## config.mk

```make
export PLATFORM = asap7
export DESIGN_NAME = gfx256_pixel_writer_flat
export DESIGN_NICKNAME = d
export VERILOG_FILES = /design/src/rtl/gfx256_pixel_writer_if.sv /design/src/rtl/gfx256_pixel_writer.sv /design/src/flat_wrapper.sv
export SDC_FILE = /design/constraint.sdc
export NUM_CORES = 2
export LEC_CHECK = 0
export BUFFER_PORTS_ARGS = -buffer_cell BUFx3_ASAP7_75t_R
export CORE_AREA = 1 1 42.8 43
export CORNER = TC
export CTS_BUF_LIST = BUFx16f_ASAP7_75t_R
export CTS_CLUSTER_DIAMETER = 30
export DETAILED_ROUTE_END_ITERATION = 10
export DIE_AREA = 0 0 43.8 44
export PLACE_DENSITY = 0.74
export SLEW_MARGIN = 5
export SYNTH_ARGS = -nofsm -noshare
export SYNTH_HDL_FRONTEND = slang
export SYNTH_SLANG_ARGS = --single-unit
```

## constraint.sdc

```tcl
# times in ps, capacitances in fF
create_clock -name clk_i -period 3380 [get_ports clk_i]
set_clock_uncertainty 5 [all_clocks]
set_input_delay 169 -clock clk_i [delete_from_list [all_inputs] [get_ports clk_i]]
set_output_delay 169 -clock clk_i [all_outputs]
set_load 0.5 [all_outputs]
```

## src/rtl/gfx256_pixel_writer_if.sv

```systemverilog
// Port bundle for gfx256_pixel_writer: raster requests, framebuffer setup,
// the 256-bit memory bus and the color-merge side channel.
interface gfx256_pixel_writer_if;
  logic [31:0]  target_base_i;
  logic [15:0]  target_width_i;
  logic [5:0]   bpp_i;
  logic         flush_i;
  logic         req_valid_i;
  logic         req_ready_o;
  logic [15:0]  x_i;
  logic [15:0]  y_i;
  logic [31:0]  color_i;
  logic         busy_o;
  logic         m_cyc_o;
  logic         m_stb_o;
  logic         m_we_o;
  logic [31:0]  m_adr_o;
  logic [31:0]  m_sel_o;
  logic [255:0] m_dat_o;
  logic [255:0] m_dat_i;
  logic         m_ack_i;
  logic         cm_rmw_o;
  logic [7:0]   cm_mb_o;
  logic [31:0]  cm_color_o;
  logic [255:0] cm_mem_o;
  logic [255:0] cm_mem_i;
  logic [31:0]  cm_sel_i;

  modport master (
    input  target_base_i, target_width_i, bpp_i, flush_i,
    input  req_valid_i, x_i, y_i, color_i,
    output req_ready_o, busy_o,
    output m_cyc_o, m_stb_o, m_we_o, m_adr_o, m_sel_o, m_dat_o,
    input  m_dat_i, m_ack_i,
    output cm_rmw_o, cm_mb_o, cm_color_o, cm_mem_o,
    input  cm_mem_i, cm_sel_i
  );

  modport slave (
    output target_base_i, target_width_i, bpp_i, flush_i,
    output req_valid_i, x_i, y_i, color_i,
    input  req_ready_o, busy_o,
    input  m_cyc_o, m_stb_o, m_we_o, m_adr_o, m_sel_o, m_dat_o,
    output m_dat_i, m_ack_i,
    input  cm_rmw_o, cm_mb_o, cm_color_o, cm_mem_o,
    output cm_mem_i, cm_sel_i
  );
endinterface

```

## src/rtl/gfx256_pixel_writer.sv

```systemverilog
// Pixel write sequencer: (x,y,color) -> masked 256-bit bus write, with RMW read and one-word cache.
// Accept-to-ready 3 cycles (direct/cache hit) or 4 (RMW miss) at zero-wait; req_ready_o low while busy, bus held until ack.
module gfx256_pixel_writer (
  input  logic                  clk_i,
  input  logic                  rst_i,
  gfx256_pixel_writer_if.master bus
);

  typedef enum logic [1:0] {
    IDLE  = 2'd0,
    CALC  = 2'd1,
    READ  = 2'd2,
    WRITE = 2'd3
  } state_t;

  state_t state;
  state_t state_nxt;

  logic [15:0]  x_q;
  logic [15:0]  y_q;
  logic [31:0]  color_q;
  logic [31:0]  adr_q;
  logic [7:0]   mb_q;
  logic         rmw_q;
  logic [255:0] word_q;

  logic [255:0] cache_word;
  logic [31:0]  cache_adr;
  logic         cache_vld;

  logic [31:0]  lin_pix;
  logic [31:0]  bit_lo;
  logic [31:0]  calc_adr;
  logic         calc_rmw;
  logic         cache_hit;
  logic         accept;
  logic         unused_base;

  assign unused_base = ^bus.target_base_i[4:0];
  assign accept      = bus.req_valid_i && bus.req_ready_o;

  // Only the low 32 bits of the bit address reach the word address and offset,
  // so the product is carried modulo 2^32.
  always_comb begin
    lin_pix   = 32'(y_q) * 32'(bus.target_width_i) + 32'(x_q);
    bit_lo    = lin_pix * {26'd0, bus.bpp_i};
    calc_adr  = {bus.target_base_i[31:5], 5'd0} + {3'd0, bit_lo[31:8], 5'd0};
    calc_rmw  = bus.bpp_i < 6'd8;
    cache_hit = calc_rmw && cache_vld && (cache_adr == calc_adr);
  end

  always_ff @(posedge clk_i) begin
    if (rst_i) begin
      state <= IDLE;
    end else begin
      state <= state_nxt;
    end
  end

  always_comb begin
    state_nxt = state;
    unique case (state)
      IDLE:    if (accept) state_nxt = CALC;
      CALC:    state_nxt = (calc_rmw && !cache_hit) ? READ : WRITE;
      READ:    if (bus.m_ack_i) state_nxt = WRITE;
      WRITE:   if (bus.m_ack_i) state_nxt = IDLE;
      default: state_nxt = IDLE;
    endcase
  end

  // cyc/stb stay high from READ straight into WRITE so the RMW keeps the bus locked.
  always_comb begin
    bus.req_ready_o = (state == IDLE) && !rst_i;
    bus.busy_o      = (state != IDLE);
    bus.m_cyc_o     = 1'b0;
    bus.m_stb_o     = 1'b0;
    bus.m_we_o      = 1'b0;
    bus.m_sel_o     = '0;
    bus.m_dat_o     = '0;
    unique case (state)
      READ: begin
        bus.m_cyc_o = 1'b1;
        bus.m_stb_o = 1'b1;
        bus.m_sel_o = '1;
      end
      WRITE: begin
        bus.m_cyc_o = 1'b1;
        bus.m_stb_o = 1'b1;
        bus.m_we_o  = 1'b1;
        bus.m_sel_o = bus.cm_sel_i;
        bus.m_dat_o = bus.cm_mem_i;
      end
      default: ;
    endcase
  end

  assign bus.m_adr_o    = adr_q;
  assign bus.cm_rmw_o   = rmw_q;
  assign bus.cm_mb_o    = mb_q;
  assign bus.cm_color_o = color_q;
  assign bus.cm_mem_o   = word_q;

  always_ff @(posedge clk_i) begin
    if (rst_i) begin
      x_q     <= '0;
      y_q     <= '0;
      color_q <= '0;
      adr_q   <= '0;
      mb_q    <= '0;
      rmw_q   <= 1'b0;
      word_q  <= '0;
    end else begin
      if (accept) begin
        x_q     <= bus.x_i;
        y_q     <= bus.y_i;
        color_q <= bus.color_i;
      end
      if (state == CALC) begin
        adr_q  <= calc_adr;
        mb_q   <= bit_lo[7:0];
        rmw_q  <= calc_rmw;
        word_q <= cache_hit ? cache_word : '0;
      end
      if ((state == READ) && bus.m_ack_i) begin
        word_q <= bus.m_dat_i;
      end
    end
  end

  // The cache mirrors the last RMW-written word; a direct write may alias it, so it drops out.
  always_ff @(posedge clk_i) begin
    if (rst_i) begin
      cache_vld  <= 1'b0;
      cache_adr  <= '0;
      cache_word <= '0;
    end else begin
      if ((state == WRITE) && bus.m_ack_i && rmw_q) begin
        cache_adr  <= adr_q;
        cache_word <= bus.cm_mem_i;
      end
      if (bus.flush_i) begin
        cache_vld <= 1'b0;
      end else if ((state == WRITE) && bus.m_ack_i) begin
        cache_vld <= rmw_q;
      end
    end
  end

endmodule
```

## src/flat_wrapper.sv

```systemverilog
// flat-port wrapper written by rule: the top's interface ports become plain ports
module gfx256_pixel_writer_flat 
  (clk_i, rst_i, bus_target_base_i, bus_target_width_i, bus_bpp_i, bus_flush_i, bus_req_valid_i, bus_x_i, bus_y_i, bus_color_i, bus_req_ready_o, bus_busy_o, bus_m_cyc_o, bus_m_stb_o, bus_m_we_o, bus_m_adr_o, bus_m_sel_o, bus_m_dat_o, bus_m_dat_i, bus_m_ack_i, bus_cm_rmw_o, bus_cm_mb_o, bus_cm_color_o, bus_cm_mem_o, bus_cm_mem_i, bus_cm_sel_i);
  gfx256_pixel_writer_if bus_i ();
  input  logic clk_i;
  input  logic rst_i;
  input wire logic [$bits(bus_i.target_base_i)-1:0] bus_target_base_i;
  input wire logic [$bits(bus_i.target_width_i)-1:0] bus_target_width_i;
  input wire logic [$bits(bus_i.bpp_i)-1:0] bus_bpp_i;
  input wire logic [$bits(bus_i.flush_i)-1:0] bus_flush_i;
  input wire logic [$bits(bus_i.req_valid_i)-1:0] bus_req_valid_i;
  input wire logic [$bits(bus_i.x_i)-1:0] bus_x_i;
  input wire logic [$bits(bus_i.y_i)-1:0] bus_y_i;
  input wire logic [$bits(bus_i.color_i)-1:0] bus_color_i;
  output wire logic [$bits(bus_i.req_ready_o)-1:0] bus_req_ready_o;
  output wire logic [$bits(bus_i.busy_o)-1:0] bus_busy_o;
  output wire logic [$bits(bus_i.m_cyc_o)-1:0] bus_m_cyc_o;
  output wire logic [$bits(bus_i.m_stb_o)-1:0] bus_m_stb_o;
  output wire logic [$bits(bus_i.m_we_o)-1:0] bus_m_we_o;
  output wire logic [$bits(bus_i.m_adr_o)-1:0] bus_m_adr_o;
  output wire logic [$bits(bus_i.m_sel_o)-1:0] bus_m_sel_o;
  output wire logic [$bits(bus_i.m_dat_o)-1:0] bus_m_dat_o;
  input wire logic [$bits(bus_i.m_dat_i)-1:0] bus_m_dat_i;
  input wire logic [$bits(bus_i.m_ack_i)-1:0] bus_m_ack_i;
  output wire logic [$bits(bus_i.cm_rmw_o)-1:0] bus_cm_rmw_o;
  output wire logic [$bits(bus_i.cm_mb_o)-1:0] bus_cm_mb_o;
  output wire logic [$bits(bus_i.cm_color_o)-1:0] bus_cm_color_o;
  output wire logic [$bits(bus_i.cm_mem_o)-1:0] bus_cm_mem_o;
  input wire logic [$bits(bus_i.cm_mem_i)-1:0] bus_cm_mem_i;
  input wire logic [$bits(bus_i.cm_sel_i)-1:0] bus_cm_sel_i;
  assign bus_i.target_base_i = bus_target_base_i;
  assign bus_i.target_width_i = bus_target_width_i;
  assign bus_i.bpp_i = bus_bpp_i;
  assign bus_i.flush_i = bus_flush_i;
  assign bus_i.req_valid_i = bus_req_valid_i;
  assign bus_i.x_i = bus_x_i;
  assign bus_i.y_i = bus_y_i;
  assign bus_i.color_i = bus_color_i;
  assign bus_req_ready_o = bus_i.req_ready_o;
  assign bus_busy_o = bus_i.busy_o;
  assign bus_m_cyc_o = bus_i.m_cyc_o;
  assign bus_m_stb_o = bus_i.m_stb_o;
  assign bus_m_we_o = bus_i.m_we_o;
  assign bus_m_adr_o = bus_i.m_adr_o;
  assign bus_m_sel_o = bus_i.m_sel_o;
  assign bus_m_dat_o = bus_i.m_dat_o;
  assign bus_i.m_dat_i = bus_m_dat_i;
  assign bus_i.m_ack_i = bus_m_ack_i;
  assign bus_cm_rmw_o = bus_i.cm_rmw_o;
  assign bus_cm_mb_o = bus_i.cm_mb_o;
  assign bus_cm_color_o = bus_i.cm_color_o;
  assign bus_cm_mem_o = bus_i.cm_mem_o;
  assign bus_i.cm_mem_i = bus_cm_mem_i;
  assign bus_i.cm_sel_i = bus_cm_sel_i;
  gfx256_pixel_writer u_core (.clk_i(clk_i), .rst_i(rst_i), .bus(bus_i));
endmodule
```

==> run metrics <==
post-cts sizing count 0; reg2reg start u_core.y_q[1]; hold buffers post-CTS 0; CTS tree done; Fin. Hold Viols 0; worst-path cell with the longest stage delay FAx1; Worst R2R Setup Slack 999 ps; Reg area 187.2 µm²; Port Buffers 1278; core area 1747 µm²; count leader, synth INVx1; crit share post-route 0.7044; YS warnings 1; relative slew slack -0.06292; H-tree Lvls 2; largest net degree at the start of global routing 139; Req. time, crit path 3440 ps; Num CTS Buffers 37; outcome finished with violations; Post-CTS Setup Repair Bufs 0; largest area contributor in the netlist DFFHQNx1; area added between synthesis and finish 15.97%; CTS Buffer Depth 3; failing checks slew limit; CP max FO 88; RSZ-0062 raised after global routing no; arrival time worst endpoint 2441 ps; # IOs 1289; Netlist cell types 46; Crit Path Category flop to flop; post-synth top area share 0.2722; Fillers 8552; clock latency on the worst-skew pair 90 ps; FFs w/ async S/R, synth 0; Root Buffer BUFx16f; Max-cap violations 0; global route total overflow 0; post-route cell area 797.5 µm²; # DRC 0; vias in the first global route 49050; Pre-antenna DRT Iters 4; top cells by count, synth INVx1, DFFHQNx1, AND2x2; Critical Path Source u_core.y_q[1]; fin util 0.4565; Initial Utilization 0.3937; CTS sink cnt 642; Clock transition at path regs 19 ps; Crit Reg-Reg Endpoint u_core.bus.cm_mem_o[147]; Yosys reg bits 642; gpl congestion 0.8039; Mapped Cells 5674; Post-DRT Antenna Nets 0; Main synth FF type DFFHQNx1; Setup crit end u_core.bus.cm_mem_o[147]; ant diodes 0; crit-path max cell delay 146 ps; share of layout cells above drive strength 1 0.4752; gr usage total 0.1549; Die Y 44 µm; min cycle time layout 2381 ps; Vias/cell 8.139; CP dominant cell by count FAx1; HPWL Detailed 21080 µm; Rows 155; startpoint types flop; wire length per cell 3.715 µm; Synth Area per Inst 0.1212 µm²; nets@finish 7573; CP Capture Type flop; Slew Limit Fails 52; post-synthesis cell area 687.7 µm²; Setup TNS 0 ps; first-pass GRT wire length 35040 µm; footprint of the multi-input gates 431.8 µm²; fmax 0.4200 GHz; area post-placement 781.1 µm²; synth top area cells DFFHQNx1, FAx1, AND2x2, NAND2x1, OA211x2; worst r2r path cells 46; sequential element share of the synthesized area 0.2722; Tightest Hold Check Type flop to flop; Die X 43.80 µm; final setup fails 0; routed wire length 26050 µm; Worst Max-Slew Pin Slew 340.1 ps; full die area 1927 µm²; drt initial violations 1514; routed vias 57060
cell type report:
cell class,instances,share of cell area
multi-input combinational,3812,0.5415
clock buffer,40,0.01609
tie,5,0.0002742
inverter,779,0.04289
timing repair buffer,1319,0.1470
tap,388,0.01419
clock inverter,25,0.003400
sequential,642,0.2347
routing by layer:
layer  up-vias  wire length (µm)  track usage
M1       19640                 -            -
M2       30990              7599       0.3142
M3        5201             10830       0.2723
M4        1113              5407       0.1141
M5          93              1852      0.06236
M6          20               194     0.007104
M7           -               158     0.008003
cell usage in the layout, fill, tap and decap left out, types with 13 or more instances in the layout:
cell and n:
BUFx6f 13, AND5x1 14, AOI21x1 21, OA211x2 351, AND2x2 632, AO21x1 329
OAI21x1 93, OR3x1 32, AO22x2 240, XNOR2x2 160, BUFx16f 40, DFFHQNx1 642
AND3x1 316, OR4x1 22, AO211x2 15, NAND2x1 471, MAJx2 55, AND4x1 25
XOR2x2 97, OA21x2 137, NOR2x1 314, AO22x1 23, BUFx3 1301, FAx1 310
INVx1 781, OR2x2 56
worst min path at each step:
stage	start	to	slack, ps	cells past startpoint
final	u_core.cache_word[255]	u_core.bus.cm_mem_o[255]	60	2
after global routing	u_core.cache_word[255]	u_core.bus.cm_mem_o[255]	62	2
after CTS	u_core.cache_word[255]	u_core.bus.cm_mem_o[255]	55	2
after detailed placement	u_core.y_q[9]	u_core.y_q[9]	62	2
after global placement	u_core.bus.cm_color_o[13]	u_core.bus.cm_color_o[13]	62	2
after floorplan	u_core.bus.cm_color_o[0]	u_core.bus.cm_color_o[0]	61	2
sequential cells by signal, summed over array words and instances, names as in the netlist, 2 cells and up:
signal / flops
u_core.bus.cm_mb_o: 8
u_core.cache_word: 256
u_core.x_q: 16
u_core.bus.cm_mem_o: 256
u_core.bus.m_adr_o: 27
u_core.y_q: 16
u_core.state: 2
u_core.bus.cm_color_o: 32
u_core.cache_adr: 27
metrics by stage:
| step | worst slack, ps | hold WS, ps | cells |
|---|---|---|---|
| 2_1_floorplan | 1469 | 60.90 | 5678 |
| 3_3_place_gp | 1041 | 61.87 | 6943 |
| 3_5_place_dp | 1020 | 62.25 | 6943 |
| 4_1_cts | 1047 | 54.53 | 7008 |
| 5_1_grt | 932.4 | 62.45 | 7010 |
| 6_report | 999.3 | 59.98 | 7010 |
critical path: cells and delay by family, from the launching register on:
family	cells	cell delay, ps
buffers and inverters	6	375
xor gates and xnor gates	7	298
adders and majority gates	10	633
DFF	1	100
and+or+nand+nor	11	405
AOI/OAI and AO/OA	12	409
cell families (layout without fill, tap and decap cells):
family	Yosys count	in the layout	share of synthesized area
simple gates	1903	1903	0.2454
compound gates	1284	1284	0.2193
buf+inv	1219	2163	0.09983
flops	642	642	0.2722
fa+ha+maj	365	365	0.1025
xor+xnor	260	260	0.06070
other cells	1	5	0.00006360
Power is not shown: default switching activity piles up to over one toggle a cycle in this logic, so the estimate is an artifact.
